$ cat src/rtl/lsu_pkg.sv
// Shared types, funct3 encodings and alignment helper for the load/store unit.
package lsu_pkg;

  typedef enum logic [1:0] {
    IDLE,
    ACCESS,
    MERGE,
    RESP
  } state_t;

  localparam logic [2:0] F3_B  = 3'b000;
  localparam logic [2:0] F3_H  = 3'b001;
  localparam logic [2:0] F3_W  = 3'b010;
  localparam logic [2:0] F3_BU = 3'b100;
  localparam logic [2:0] F3_HU = 3'b101;

  function automatic logic is_misaligned(input logic [2:0] funct3, input logic [1:0] addr_lo);
    case (funct3[1:0])
      2'b01:   return addr_lo[0];
      2'b10:   return addr_lo != 2'b00;
      default: return 1'b0;
    endcase
  endfunction

endpackage

$ cat src/rtl/load_extend.sv
// Picks the addressed byte/halfword out of a little-endian word and extends it to 32 bits.
module load_extend
  import lsu_pkg::*;
(
  input  logic [31:0] word,
  input  logic [1:0]  addr_lo,
  input  logic [2:0]  funct3,
  output logic [31:0] data
);

  logic [31:0] shifted;
  logic [7:0]  byte_sel;
  logic [15:0] half_sel;

  always_comb begin
    shifted  = word >> {addr_lo, 3'b000};
    byte_sel = shifted[7:0];
    half_sel = addr_lo[1] ? word[31:16] : word[15:0];
    data     = word;
    case (funct3)
      F3_B:    data = {{24{byte_sel[7]}}, byte_sel};
      F3_BU:   data = {24'd0, byte_sel};
      F3_H:    data = {{16{half_sel[15]}}, half_sel};
      F3_HU:   data = {16'd0, half_sel};
      default: data = word;
    endcase
  end

endmodule

$ cat src/rtl/load_store_unit.sv
// Single-request load/store unit: byte/half/word loads with extension, sub-word stores
// by read-modify-write against a combinational-read, clocked-write word memory.
module load_store_unit
  import lsu_pkg::*;
#(
  parameter int ADDRESS_WIDTH = 16,
  parameter int DATA_WIDTH    = 32
) (
  input  logic                     clk_i,
  input  logic                     rst_i,
  input  logic                     req_valid_i,
  output logic                     req_ready_o,
  input  logic                     req_we_i,
  input  logic [2:0]               req_funct3_i,
  input  logic [31:0]              req_addr_i,
  input  logic [DATA_WIDTH-1:0]    req_wdata_i,
  output logic                     resp_valid_o,
  output logic [DATA_WIDTH-1:0]    resp_rdata_o,
  output logic                     resp_err_o,
  output logic [ADDRESS_WIDTH-1:0] mem_a_o,
  output logic [DATA_WIDTH-1:0]    mem_wd_o,
  output logic                     mem_wen_o,
  input  logic [DATA_WIDTH-1:0]    mem_rd_i
);

  state_t                   state_q, state_d;
  logic                     we_q;
  logic [2:0]               f3_q;
  logic [1:0]               addr_lo_q;
  logic [DATA_WIDTH-1:0]    wdata_q;
  logic                     err_q;
  logic [DATA_WIDTH-1:0]    rdata_q;
  logic [DATA_WIDTH-1:0]    merge_q;
  logic [ADDRESS_WIDTH-1:0] mem_a_q;

  logic                     accept;
  logic                     req_illegal;
  logic                     req_err;
  logic                     sw_write;
  logic [DATA_WIDTH-1:0]    ext_data;
  logic [DATA_WIDTH-1:0]    merged;
  logic                     unused_addr_hi;

  // Address bits above the memory window are deliberately dropped.
  assign unused_addr_hi = ^req_addr_i[31:ADDRESS_WIDTH+2];

  assign accept      = req_valid_i && (state_q == IDLE);
  assign req_illegal = req_we_i ? (req_funct3_i[2] || req_funct3_i[1:0] == 2'b11)
                                : (req_funct3_i == 3'b011 || req_funct3_i[2:1] == 2'b11);
  assign req_err     = req_illegal || is_misaligned(req_funct3_i, req_addr_i[1:0]);

  load_extend u_load_extend (
    .word    (mem_rd_i),
    .addr_lo (addr_lo_q),
    .funct3  (f3_q),
    .data    (ext_data)
  );

  always_comb begin
    merged = mem_rd_i;
    if (f3_q[1:0] == 2'b00) begin
      merged[{addr_lo_q, 3'b000} +: 8] = wdata_q[7:0];
    end else if (addr_lo_q[1]) begin
      merged[31:16] = wdata_q[15:0];
    end else begin
      merged[15:0] = wdata_q[15:0];
    end
  end

  always_comb begin
    state_d = state_q;
    case (state_q)
      IDLE:    if (accept) state_d = req_err ? RESP : ACCESS;
      ACCESS:  state_d = (we_q && f3_q[1:0] != 2'b10) ? MERGE : RESP;
      MERGE:   state_d = RESP;
      RESP:    state_d = IDLE;
      default: state_d = IDLE;
    endcase
  end

  always_ff @(posedge clk_i) begin
    if (rst_i) begin
      state_q   <= IDLE;
      we_q      <= 1'b0;
      f3_q      <= 3'b000;
      addr_lo_q <= 2'b00;
      wdata_q   <= '0;
      err_q     <= 1'b0;
      rdata_q   <= '0;
      merge_q   <= '0;
      mem_a_q   <= '0;
    end else begin
      state_q <= state_d;
      if (accept) begin
        we_q      <= req_we_i;
        f3_q      <= req_funct3_i;
        addr_lo_q <= req_addr_i[1:0];
        wdata_q   <= req_wdata_i;
        err_q     <= req_err;
        rdata_q   <= '0;
        if (!req_err) mem_a_q <= req_addr_i[ADDRESS_WIDTH+1:2];
      end
      if (state_q == ACCESS && !we_q) rdata_q <= ext_data;
      if (state_q == ACCESS && we_q)  merge_q <= merged;
    end
  end

  // Reset gates the strobes combinationally so an in-flight MERGE write never commits.
  assign sw_write     = (state_q == ACCESS) && we_q && (f3_q[1:0] == 2'b10);
  assign req_ready_o  = (state_q == IDLE) && !rst_i;
  assign resp_valid_o = (state_q == RESP) && !rst_i;
  assign resp_err_o   = resp_valid_o && err_q;
  assign resp_rdata_o = resp_valid_o ? rdata_q : '0;
  assign mem_a_o      = mem_a_q;
  assign mem_wen_o    = !rst_i && (sw_write || state_q == MERGE);
  assign mem_wd_o     = sw_write ? wdata_q : ((state_q == MERGE) ? merge_q : '0);

endmodule

$ cat config.mk
export PLATFORM = asap7
export DESIGN_NAME = load_store_unit
export DESIGN_NICKNAME = d
export VERILOG_FILES = /design/src/rtl/lsu_pkg.sv /design/src/rtl/load_extend.sv /design/src/rtl/load_store_unit.sv
export SDC_FILE = /design/constraint.sdc
export NUM_CORES = 1
export LEC_CHECK = 0
export BUFFER_PORTS_ARGS = -buffer_cell BUFx2_ASAP7_75t_R
export CORE_ASPECT_RATIO = 1.25
export CORE_UTILIZATION = 50
export CORNER = BC
export CTS_BUF_LIST = BUFx16f_ASAP7_75t_R
export DETAILED_ROUTE_END_ITERATION = 6
export GPL_ROUTABILITY_DRIVEN = 0
export PLACE_DENSITY = 0.76
export SLEW_MARGIN = 30
export SYNTH_ARGS = -nofsm -noshare
export SYNTH_HDL_FRONTEND = slang
export SYNTH_SLANG_ARGS = --single-unit
$ cat constraint.sdc
# times in ps, capacitances in fF
create_clock -name clk_i -period 400 [get_ports clk_i]
set_clock_uncertainty 20 [all_clocks]
set_input_delay 40 -clock clk_i [delete_from_list [all_inputs] [get_ports clk_i]]
set_output_delay 40 -clock clk_i [all_outputs]
set_load 10 [all_outputs]
# After elaboration in Yosys (flattened, before gate mapping)

Index checks and enable logic that the tools add are counted.

Register bits after elaboration: 121
Latch bits: 0
RAM bits: 0
Bits in read-only memories: 0
Output and inout bits: 84
Memories kept: 0

Add/subtract/negate cells: 1
Multipliers: 0
Div/mod/pow operators: 0
Magnitude comparators: 0
Equal/unequal tests: 14
Shifts and indexed selects: 3
Multiplexer cells: 17
Bitwise logic cells: 1
Reductions and logical operators: 21

Operators by type and width:

| cell                                                                   | number |
|---|---|
| 32-bit 2-to-1 mux                                                      | 6 |
| 32-bit case mux with 4 select lines                                    | 1 |
| 16-bit 2-to-1 mux                                                      | 3 |
| 32-bit bitwise mux                                                     | 1 |
| 8-bit by 7-bit variable shift with 32-bit output, first input constant | 1 |
| 8-bit by 7-bit indexed part select with 32-bit output                  | 1 |
| 32-bit by 5-bit right shift with 8-bit output                          | 1 |
| 2-bit equality test, second input constant                             | 6 |
| 1-bit logical AND                                                      | 9 |
| 2-bit case mux with 4 select lines                                     | 1 |
| 5-bit negator with 7-bit output                                        | 1 |
| 3-bit equality test, second input constant                             | 2 |
| 2-bit by 1-bit equality test with 1-bit output, second input constant  | 2 |
| 2-bit logical NOT                                                      | 2 |
| 1-bit logical OR                                                       | 4 |
| 2-bit 2-to-1 mux                                                       | 2 |
| 2-bit != test, second input constant                                   | 2 |
| 2-bit nonzero test                                                     | 2 |
| 3-bit by 1-bit equality test with 1-bit output, second input constant  | 1 |
| 3-bit by 2-bit equality test with 1-bit output, second input constant  | 1 |
| 3-bit logical NOT                                                      | 1 |
| 1-bit logical NOT                                                      | 2 |
| 1-bit 2-to-1 mux                                                       | 2 |
| 1-bit case mux with 2 select lines                                     | 1 |
| 2 further kinds                                                        | 2 |

# Longest topological paths before layout

Gate-level depths: netlist of run 1.

Depth in word-level cells: 7
Depth in mapped cells: 8
Mapped depth without buffers: 5

# Modules after synthesis

Synthesis of run 1 repeated with hierarchy kept, for this count alone.

Cells, all modules: 818
Area total of the unflattened synthesis: 103.751 µm²

Modules (own cells, without submodules):

| module          | times used | cells an instance | area each (µm²) | sequential area each (µm²) |
|---|---|---|---|---|
| load_store_unit | 1          | 728               | 93.297          | 35.284 |
| load_extend     | 1          | 90                | 10.454          | 0.000 |

# Least setup slack after synthesis of run 1

OpenSTA, ideal clock, no wires.

Path type: register to output
Start point: register state_q[1]
End point: output port mem_wd_o[10]
Arrival: 196.7 ps
Data required time: 340.0 ps
Slack: 143.3 ps
Cell stages (with the launch flop): 8
Path buffers: 3
Cells stage by stage: DFFHQNx1 -> BUFx4f -> INVx1 -> OR3x1 -> OR3x1 -> BUFx2 -> BUFx3 -> OAI22x1

Cells in the longest elaborated chain, start to end: 4

Ends and longest elaborated chain:

| item                                           | line                   | source |
|---|---|---|
| start: declaration                             | load_store_unit.sv:26  | `state_t state_q, state_d;` |
| start signal: assignment                       | load_store_unit.sv:93  | `state_q <= state_d;` |
| 2-bit by 1-bit equality test with 1-bit output | load_store_unit.sv:109 | `assign sw_write = (state_q == ACCESS) && we_q && (f3_q[1:0] == 2'b10);` |
| 1-bit logical AND (2 in a row)                 | load_store_unit.sv:109 |  |
| 32-bit 2-to-1 mux (*)                          | load_store_unit.sv:116 | `assign mem_wd_o = sw_write ? wdata_q : ((state_q == MERGE) ? merge_q : '0);` |
| end: declaration                               | load_store_unit.sv:21  | `output logic [DATA_WIDTH-1:0] mem_wd_o,` |

Mark *: on every way between the ends. The rest lies on a longest branch, timed or not.

# Final worst setup path of run 1

Start point: register state_q[1]
End point: output port mem_wd_o[26]

The elaborated chain is that of the path after synthesis.

==> results.md, run 1 <==
| Quantity | This run | Unit |
| --- | --- | --- |
| Seq/Total Area, Yosys | 37.1 | % |
| Post-CTS clock slew at the launch and capture registers of the worst setup and hold paths | 9 | ps |
| Pin count of the biggest net entering global routing | 43 | - |
| Buffer cell driving the clock tree root | BUFx16f | - |
| Filler Cells Inserted | 936 | - |
| Main combinational cell family by area after synthesis | compound AO/OA/AOI/OAI gates | - |
| Combined area of the multi-input logic cells | 52.5 | µm² |
| Reported max-cap violation count | 0 | - |
| Kind of end point of the critical path | primary output | - |
| Total length of routed M3 wires | 1210 | µm |
| Setup WS post-layout | 33.1 | ps |
| Netlist area before placement | 95.1 | µm² |
| Detailed-route wire length per cell | 2.36 | µm |
| Total core area | 185 | µm² |
| Least-Margin Pin Slew | 172 | ps |
| Register bit count reported by yosys | 121 | - |
| Synthesized-area fraction occupied by ao, oa, aoi and oai cells | 37.1 | % |
| Crit Path Class | reg2out | - |
| Number of slew-limit violations in the final report | 0 | - |
| Pre-CTS worst setup slack | 88.6 | ps |
| Arrival time of data at the critical path endpoint | 307 | ps |
| Setup Total Neg Slack | 0 | ps |
| Residual DRC | 0 | - |
| Die extent in x | 14.3 | µm |
| Area share of the largest cell type after synthesis | 37.1 | % |
| Pre-antenna DRT Iters | 4 | - |
| Global-route usage over all layers | 11.8 | % |
| Number of global-route vias before repair | 7594 | - |
| Initial standard-cell utilization of the core | 51.3 | % |
| Number of antenna cells inserted | 0 | - |
| Fraction of the mapped netlist area in simple logic gates | 18.0 | % |
| Total Wirelength | 2420 | µm |
| Global-route wire length before repair | 3760 | µm |
| CTS HTree Levels | 4 | - |
| Result of the run | completed | - |
| Worst IR Drop VDD | 0.00521 | V |
| Deepest clock path buffer count | 2 | - |
| ANT nets after route | 0 | - |
| DIE HEIGHT | 17.4 | µm |
| Detail Placement HPWL | 1780 | µm |
| M2 WL | 825 | µm |
| Yosys cell types | 31 | - |
| I/O Buffers | 172 | - |
| Post-synth net total | 811 | - |
| Overall die area | 250 | µm² |
| Tightest Hold Check Type | in2reg | - |
| Synthesis warning total | 1 | - |
| Largest area contributor in the netlist | DFFHQNx1 | - |
| Share of synthesized cell area in full adder, half adder and majority cells | 0 | % |
| Register cell area after layout | 35.3 | µm² |
| Critical path required time | 340 | ps |
| Number of DRC markers in iteration 0 | 291 | - |
| Slew margin rel. | 46.2 | % |
| Standby leakage power | 71.7 | nW |
| Final-stage net count | 1003 | - |
| Number of failing setup endpoints in the final timing report | 0 | - |
| R2r setup slk | 103 | ps |
| Area grow syn2layout | 24.2 | % |
| Vias per std cell | 7.68 | - |
| Power per cell area | 13400 | nW/µm² |
| Ratio of cells with drive above 1 in the final layout | 48.3 | % |
| Skew-Pair Late Insertion Delay | 47 | ps |
| Total via count after detailed routing | 7877 | - |
| Post-synthesis share of cell area spent on xor and xnor gates | 0 | % |
| Final cycle utilization of the critical path | 91.7 | % |
| Avg Inst Size Synth | 0.134 | µm² |
| Ranking of synthesized cells by area | DFFHQNx1 (37%), OA211x2 (11%), NAND2x1 (7.5%) | - |
| CP Launch Type | flip-flop | - |
| Final period demand of the worst path | 367 | ps |
| Count of endpoints failing hold in the final timing report | 0 | - |
| Placement Rows | 56 | - |
| RSZ-0062 raised after global routing | no | - |
| Synthesized instance count | 708 | - |
| Wire length on M4 | 258 | µm |
| Aggregate global routing overflow | 0 | - |
| Total clock buffers created by CTS | 17 | - |
| # clock sinks | 121 | - |
| Fmax | 2730 | MHz |
| Number of top-level pins | 187 | - |
| Post-CTS setup-driven buffer insertion count | 0 | - |
| Crit Path Max Fanout | 21 | - |
| TritonCTS clock tree | done | - |
[synthesized netlist by cell type]
cell type / instances
AND3x4: 1
NOR2x2: 2
OR3x1: 13
AO21x1: 32
BUFx3: 4
INVx2: 1
AND2x2: 22
BUFx6f: 2
NAND2x1: 81
OR2x2: 7
OA21x2: 41
AO222x2: 7
AO221x1: 18
AND4x2: 2
AO22x1: 9
OR5x1: 7
AND3x1: 11
OAI22x1: 40
DFFHQNx1: 121
OAI21x1: 1
NOR2x1: 42
OR4x1: 2
BUFx2: 58
AO31x2: 1
OA22x2: 1
AOI21x1: 1
BUFx4f: 1
INVx1: 52
AO32x1: 8
AOI211x1: 33
OA211x2: 87
[routing by layer]
metal | vias to the layer above | global-route usage (%) | share of wire [%]
M1 | 2978 | - | -
M2 | 4182 | 24.5 | 34
M3 | 575 | 24.3 | 50
M4 | 142 | 3.93 | 11
M5 | 0 | 4.52 | 5.5
M6 | 0 | 0 | 0
M7 | - | 0 | 0
[final timing paths]
path | from | to | cells past startpoint
setup / recovery | state_q[1] | mem_wd_o[26] | 6
setup reg to reg | addr_lo_q[1] | rdata_q[26] | 6
hold / removal | req_addr_i[11] | mem_a_o[9] | 3
hold reg to reg | merge_q[20] | merge_q[20] | 1
[stage by stage]
step           util, %  hold slack (ps)  total power, W  cell area (µm²)  std cells
4_1_cts           63.7             1.10         0.00158              118       1025
3_3_place_gp      57.8             21.9        0.000888              107        938
2_1_floorplan        -             20.9        0.000845             95.1        708
5_1_grt           63.7             4.57         0.00161              118       1025
6_report          63.7             4.93         0.00158              118       1025
3_5_place_dp      57.8             22.2        0.000893              107        938
[cell families after synthesis]
kind of cell / Yosys count
AOI/OAI and AO/OA: 279
buffers and inverters: 118
and+or+nand+nor: 190
DFF: 121
[where the power goes]
part           internal, W  switching, W
Clock             0.000445      0.000233
Combinational     0.000149      0.000188
Sequential        0.000518     0.0000425
[layout make-up]
type	count	share of cell area, %
multi-input combinational	469	44.4
sequential	121	29.9
timing repair buffer	238	15.0
clock buffer	19	5.16
tap	112	2.77
inverter	53	1.98
clock inverter	13	0.766
[critical path, cell delays in order, from the launching register on]
cell and delay [ps]:
DFFHQNx1 57, INVx1 19, OR3x1 27, OR3x1 61, BUFx6f 38, OAI22x1 16, BUFx2 30
[cell usage in the layout (no fill, tap or decap), types with 8 or more instances in the layout]
| cell type | synthesis | routed |
|---|---|---|
| BUFx16f | 0 | 19 |
| INVx1 | 52 | 53 |
| NAND2x1 | 81 | 81 |
| AND2x2 | 22 | 22 |
| OA21x2 | 41 | 41 |
| AOI211x1 | 33 | 33 |
| NOR2x1 | 42 | 42 |
| OAI22x1 | 40 | 40 |
| AO21x1 | 32 | 32 |
| AND3x1 | 11 | 11 |
| OA211x2 | 87 | 87 |
| AO22x1 | 9 | 9 |
| AO221x1 | 18 | 18 |
| AO32x1 | 8 | 8 |
| DFFHQNx1 | 121 | 121 |
| BUFx2 | 58 | 227 |
| OR3x1 | 13 | 13 |
[repair_timing]
item	4_1_cts	5_1_grt
setup endpoints to repair	0	0
hold buffers	55	0
gates resized for setup	0	0
hold endpoints to repair	55	0
[sequential cells by signal, indices dropped and copies added, names as in the netlist]
signal	flops
addr_lo_q	2
mem_a_o	16
we_q	1
state_q	2
err_q	1
f3_q	3
rdata_q	32
merge_q	32
wdata_q	32
Power figures use the tool's default switching activity.
==> inputs of run 2 (changes only) <==
--- a/config.mk
+++ b/config.mk
@@ -5,14 +5,14 @@
 export SDC_FILE = /design/constraint.sdc
 export NUM_CORES = 1
 export LEC_CHECK = 0
-export BUFFER_PORTS_ARGS = -buffer_cell BUFx2_ASAP7_75t_R
 export CORE_ASPECT_RATIO = 1.25
 export CORE_UTILIZATION = 50
 export CORNER = BC
 export CTS_BUF_LIST = BUFx16f_ASAP7_75t_R
 export DETAILED_ROUTE_END_ITERATION = 6
+export DONT_BUFFER_PORTS = 1
 export GPL_ROUTABILITY_DRIVEN = 0
-export PLACE_DENSITY = 0.76
+export PLACE_DENSITY = 0.68
 export SLEW_MARGIN = 30
 export SYNTH_ARGS = -nofsm -noshare
 export SYNTH_HDL_FRONTEND = slang
==> run 2 against run 1 <==
  * Worst setup slack improved by 27 ps
  * Clock-buffer cell count decreased by 1
  * Final cell count decreased by 1.2%
  * Register-to-register slack got worse by 4 ps
  * Critical path type unchanged
==> results.md, run 2 (synthesized netlist as in run 1, its figures left out) <==
| Quantity | This run | Unit |
| --- | --- | --- |
| Power per cell area | 12900 | nW/µm² |
| Final period demand of the worst path | 340 | ps |
| Total core area | 185 | µm² |
| Placement Rows | 56 | - |
| Global-route usage over all layers | 12.2 | % |
| Overall die area | 250 | µm² |
| Detailed-route wire length per cell | 2.48 | µm |
| CTS HTree Levels | 4 | - |
| Pin count of the biggest net entering global routing | 54 | - |
| Most frequent cells in the layout | BUFx2 (149), DFFHQNx1 (121), OA211x2 (87), NAND2x1 (81), INVx1 (54) | - |
| Least-Margin Pin Slew | 183 | ps |
| # clock sinks | 121 | - |
| Launch point of the worst hold path | mem_rd_i[31] | - |
| Fmax | 2940 | MHz |
| RSZ-0062 raised after global routing | no | - |
| Setup Total Neg Slack | 0 | ps |
| Hold Path Cell Cnt | 2 | - |
| Number of DRC markers in iteration 0 | 276 | - |
| Final cycle utilization of the critical path | 85.1 | % |
| Deepest clock path buffer count | 2 | - |
| Worst IR Drop VDD | 0.00440 | V |
| Crit Path Class | reg2out | - |
| Detail Placement HPWL | 1720 | µm |
| Count of endpoints failing hold in the final timing report | 0 | - |
| Die extent in x | 14.3 | µm |
| Vias per std cell | 7.76 | - |
| Reported max-cap violation count | 0 | - |
| Commonest non-fill, non-tap cell in the layout | BUFx2 | - |
| Total Wirelength | 2520 | µm |
| Post-CTS setup-driven buffer insertion count | 0 | - |
| TritonCTS clock tree | done | - |
| I/O Buffers | 0 | - |
| ANT nets after route | 0 | - |
| Area grow syn2layout | 25.9 | % |
| Pre-antenna DRT Iters | 4 | - |
| Number of failing setup endpoints in the final timing report | 0 | - |
| Arrival time of data at the critical path endpoint | 280 | ps |
| Final total power | 0.00155 | W |
| Tightest Hold Check Type | in2reg | - |
| Result of the run | completed | - |
| CP Launch Type | flip-flop | - |
| Logic depth of the worst register-to-register path | 6 | - |
| Kind of end point of the critical path | primary output | - |
| Crit Path Max Fanout | 33 | - |
| Ratio of cells with drive above 1 in the final layout | 47.5 | % |
| Critical path required time | 340 | ps |
| Number of hold-repair buffers added at the cts stage | 149 | - |
| Final-stage net count | 992 | - |
| Worst R2R End | rdata_q[26] | - |
| Aggregate global routing overflow | 0 | - |
| Buffer cell driving the clock tree root | BUFx16f | - |
| Initial standard-cell utilization of the core | 51.3 | % |
| PostCTS Resize Cnt | 0 | - |
| Standby leakage power | 76.7 | nW |
| Slew margin rel. | 42.9 | % |
| Global-route wire length before repair | 3880 | µm |
| Number of top-level pins | 187 | - |
| Number of antenna cells inserted | 0 | - |
| Skew-Pair Late Insertion Delay | 50 | ps |
| Residual DRC | 0 | - |
| Number of global-route vias before repair | 7439 | - |
| R2r setup slk | 99 | ps |
| Total clock buffers created by CTS | 17 | - |
| Total via count after detailed routing | 7861 | - |
| Source of the worst register-to-register timing path | addr_lo_q[1] | - |
| Endpoint with the worst hold slack | merge_q[31] | - |
| Post-CTS clock slew at the launch and capture registers of the worst setup and hold paths | 8 | ps |
| DIE HEIGHT | 17.4 | µm |
| Largest registers | merge_q: 32 flops, rdata_q: 32 flops, wdata_q: 32 flops | - |
| Number of slew-limit violations in the final report | 0 | - |
==> run 2: power by group <==
part           total, W  leakage [nW]  switching, W  internal, W
Combinational  0.000343          50.6      0.000185     0.000157
Sequential     0.000562          19.8     0.0000433     0.000518
Clock          0.000645          6.31      0.000225     0.000420
==> run 2: worst max-delay path by stage <==
stage                       from            to  depth (start not counted)
floorplan             state_q[1]  mem_wd_o[10]                          7
global placement    addr_lo_q[1]   rdata_q[31]                          6
detailed placement  addr_lo_q[1]   rdata_q[26]                          6
CTS                   state_q[1]   mem_wd_o[9]                          6
global route          state_q[1]   mem_wd_o[9]                          6
finish                state_q[1]   mem_wd_o[9]                          6
==> run 2: layer usage <==
metal,GRT usage (%),wire length (µm),vias up
M1,-,-,2955
M2,24.8,845,4173
M3,24.6,1230,551
M4,4.36,253,176
M5,6.26,190,4
M6,0.0501,1,2
M7,0.114,0,-
==> run 2: metrics by stage <==
step	setup WS, ps	cells	cell area [µm²]	hold slack (ps)	utilization [%]
final	59.8	1013	120	2.07	64.6
after global routing	58.9	1013	120	0.785	64.6
after CTS	68.0	1013	120	0.197	64.6
after detailed placement	111	833	102	20.5	55.2
after global placement	113	833	102	20.8	55.2
after floorplan	143	708	95.1	20.9	-
==> run 2: final cells by class <==
cell class,count,area [µm²]
Multi-Input combinational cell,469,52.5
Timing Repair Buffer,227,19.8
Sequential cell,121,35.3
Fill cell,924,65.7
Inverter,53,2.33
Tap cell,112,3.27
Clock buffer,18,5.77
Clock inverter,13,0.773
==> run 2: worst max-delay path: stages (launching register included) <==
cell	delay, ps
DFFHQNx1	57
INVx1	20
OR3x1	27
OR3x1	22
BUFx3	38
OAI22x1	27
BUFx6f	21
==> inputs of run 3 (changes only) <==
--- a/config.mk
+++ b/config.mk
@@ -12,7 +12,7 @@
 export DETAILED_ROUTE_END_ITERATION = 6
 export DONT_BUFFER_PORTS = 1
 export GPL_ROUTABILITY_DRIVEN = 0
-export PLACE_DENSITY = 0.68
+export PLACE_DENSITY = 0.75
 export SLEW_MARGIN = 30
 export SYNTH_ARGS = -nofsm -noshare
 export SYNTH_HDL_FRONTEND = slang
==> run 3 against run 2 <==
  * Register-to-register slack improved by 15 ps
  * Via count rose by 1.8%
  * Die area did not move
  * Flip-flop and latch count did not move
  * Worst setup slack got worse by 18 ps
  * Clock-buffer cell count fell by 1
  * Sequential power barely moved
  * Hold slack got worse by 2.0 ps
  * Critical path type unchanged
  * Largest cell class unchanged
==> results.md, run 3 (synthesized netlist as in run 1, its figures left out) <==
| Quantity | This run | Unit |
| --- | --- | --- |
| Largest registers | merge_q: 32 flops, rdata_q: 32 flops, wdata_q: 32 flops | - |
| Overall die area | 250 | µm² |
| TritonCTS clock tree | done | - |
| Sequential fraction of design power | 36.8 | % |
| Ratio of cells with drive above 1 in the final layout | 47.3 | % |
| Post-CTS setup-driven buffer insertion count | 0 | - |
| Skew-Pair Late Insertion Delay | 48 | ps |
| M2 WL | 838 | µm |
| Commonest non-fill, non-tap cell in the layout | BUFx2 | - |
| Final cycle utilization of the critical path | 89.5 | % |
| Residual DRC | 0 | - |
| Number of DRC markers in iteration 0 | 287 | - |
| Filler Cells Inserted | 834 | - |
| Psw | 0.000453 | W |
| Aggregate global routing overflow | 0 | - |
| CTS HTree Levels | 4 | - |
| Most frequent cells in the layout | BUFx2 (148), DFFHQNx1 (121), OA211x2 (87), NAND2x1 (81), INVx1 (55) | - |
| I/O Buffers | 0 | - |
| # clock sinks | 121 | - |
| Result of the run | completed | - |
| Buffer cell driving the clock tree root | BUFx16f | - |
| Tightest Hold Check Type | in2reg | - |
| Reported max-cap violation count | 0 | - |
| Power per cell area | 12800 | nW/µm² |
| Net switching share of the total power | 29.7 | % |
| Total Wirelength | 2600 | µm |
| PostCTS Resize Cnt | 0 | - |
| Final-stage net count | 989 | - |
| Arrival time of data at the critical path endpoint | 298 | ps |
| Number of top-level pins | 187 | - |
| RSZ-0062 raised after global routing | no | - |
| Post-CTS clock slew at the launch and capture registers of the worst setup and hold paths | 9 | ps |
| Global-route wire length before repair | 3890 | µm |
| Worst Hold Margin | 0.116 | ps |
| Final period demand of the worst path | 358 | ps |
| Final total power | 0.00153 | W |
| Crit Path Class | reg2out | - |
| DIE HEIGHT | 17.4 | µm |
| Fmax | 2790 | MHz |
| Detailed-route wire length per cell | 2.57 | µm |
| Placement Rows | 56 | - |
| Kind of end point of the critical path | primary output | - |
| CP Launch Type | flip-flop | - |
| Total core area | 185 | µm² |
| Area grow syn2layout | 25.4 | % |
| Die extent in x | 14.3 | µm |
| Power Internal | 0.00107 | W |
| Count of endpoints failing hold in the final timing report | 0 | - |
| Vias per std cell | 7.92 | - |
| Global-route usage over all layers | 12.4 | % |
| Number of antenna cells inserted | 0 | - |
| Number of global-route vias before repair | 7306 | - |
| Least-Margin Pin Slew | 173 | ps |
| Wire length on M4 | 320 | µm |
| Number of failing setup endpoints in the final timing report | 0 | - |
| Total clock buffers created by CTS | 17 | - |
| Worst IR Drop VDD | 0.00419 | V |
| Pin count of the biggest net entering global routing | 49 | - |
| Standby leakage power | 76.3 | nW |
| Total via count after detailed routing | 8006 | - |
| ANT nets after route | 0 | - |
| Critical path required time | 340 | ps |
| Fraction of power consumed by combinational cells | 22.5 | % |
| Deepest clock path buffer count | 2 | - |
| Initial standard-cell utilization of the core | 51.3 | % |
| Detail Placement HPWL | 1730 | µm |
| Slew margin rel. | 46.0 | % |
| Number of slew-limit violations in the final report | 0 | - |
| Setup Total Neg Slack | 0 | ps |
| Crit Path Max Fanout | 21 | - |
| Pre-antenna DRT Iters | 4 | - |
| Clock Power Share | 40.7 | % |
| Total length of routed M3 wires | 1290 | µm |
## run 3: metrics by stage
stage	setup slack [ps]	instance area, µm²	cells	util (%)
2_1_floorplan	143	95.1	708	-
3_3_place_gp	101	102	831	55.1
3_5_place_dp	97.8	102	831	55.1
4_1_cts	48.3	119	1007	64.2
5_1_grt	35.8	119	1011	64.3
6_report	41.9	119	1011	64.3
## run 3: worst max-delay path, stage by stage, from the launching register on
cell	delay, ps
DFFHQNx1	58
INVx1	20
OR3x1	27
OR3x1	60
BUFx6f	38
OAI22x1	17
BUFx6f	21
## run 3: metal layers
metal | global-route usage, % | vias to the layer above | share of wire [%]
M3 | 25.5 | 671 | 49
M6 | 0 | 0 | 0
M5 | 5.01 | 0 | 6.0
M2 | 25.8 | 4224 | 32
M7 | 0 | - | 0
M4 | 4.25 | 161 | 12
M1 | - | 2950 | -
## run 3: layout make-up
class	instances	area, µm²	share of cell area [%]
Multi-Input combinational cell	469	52.5	44.0
Sequential cell	121	35.3	29.6
Timing Repair Buffer	224	19.5	16.4
Clock inverter	15	0.889	0.746
Inverter	53	2.33	1.96
Clock buffer	17	5.45	4.57
Tap cell	112	3.27	2.74
## run 3: power groups by stage
stage	Combinational, W	Clock [W]	Sequential [W]
floorplan	0.000283	0	0.000562
global placement	0.000285	0	0.000571
detailed placement	0.000289	0	0.000572
CTS	0.000337	0.000622	0.000561
global route	0.000354	0.000640	0.000563
finish	0.000343	0.000622	0.000562
## run 3: worst paths after layout
| check | from | to | slack (ps) | depth (start not counted) |
|---|---|---|---|---|
| worst min register to register | merge_q[23] | merge_q[23] | 23 | 1 |
| worst max-delay path | state_q[1] | mem_wd_o[25] | 42 | 6 |
| worst min-delay path | mem_rd_i[31] | merge_q[31] | 0.1 | 2 |
| worst max register to register | f3_q[1] | merge_q[2] | 115 | 6 |
## run 3: timing repair
| item | 4_1_cts | 5_1_grt |
|---|---|---|
| hold endpoints to repair | 103 | 4 |
| hold buffers | 144 | 4 |
| setup endpoints to repair | 0 | 0 |
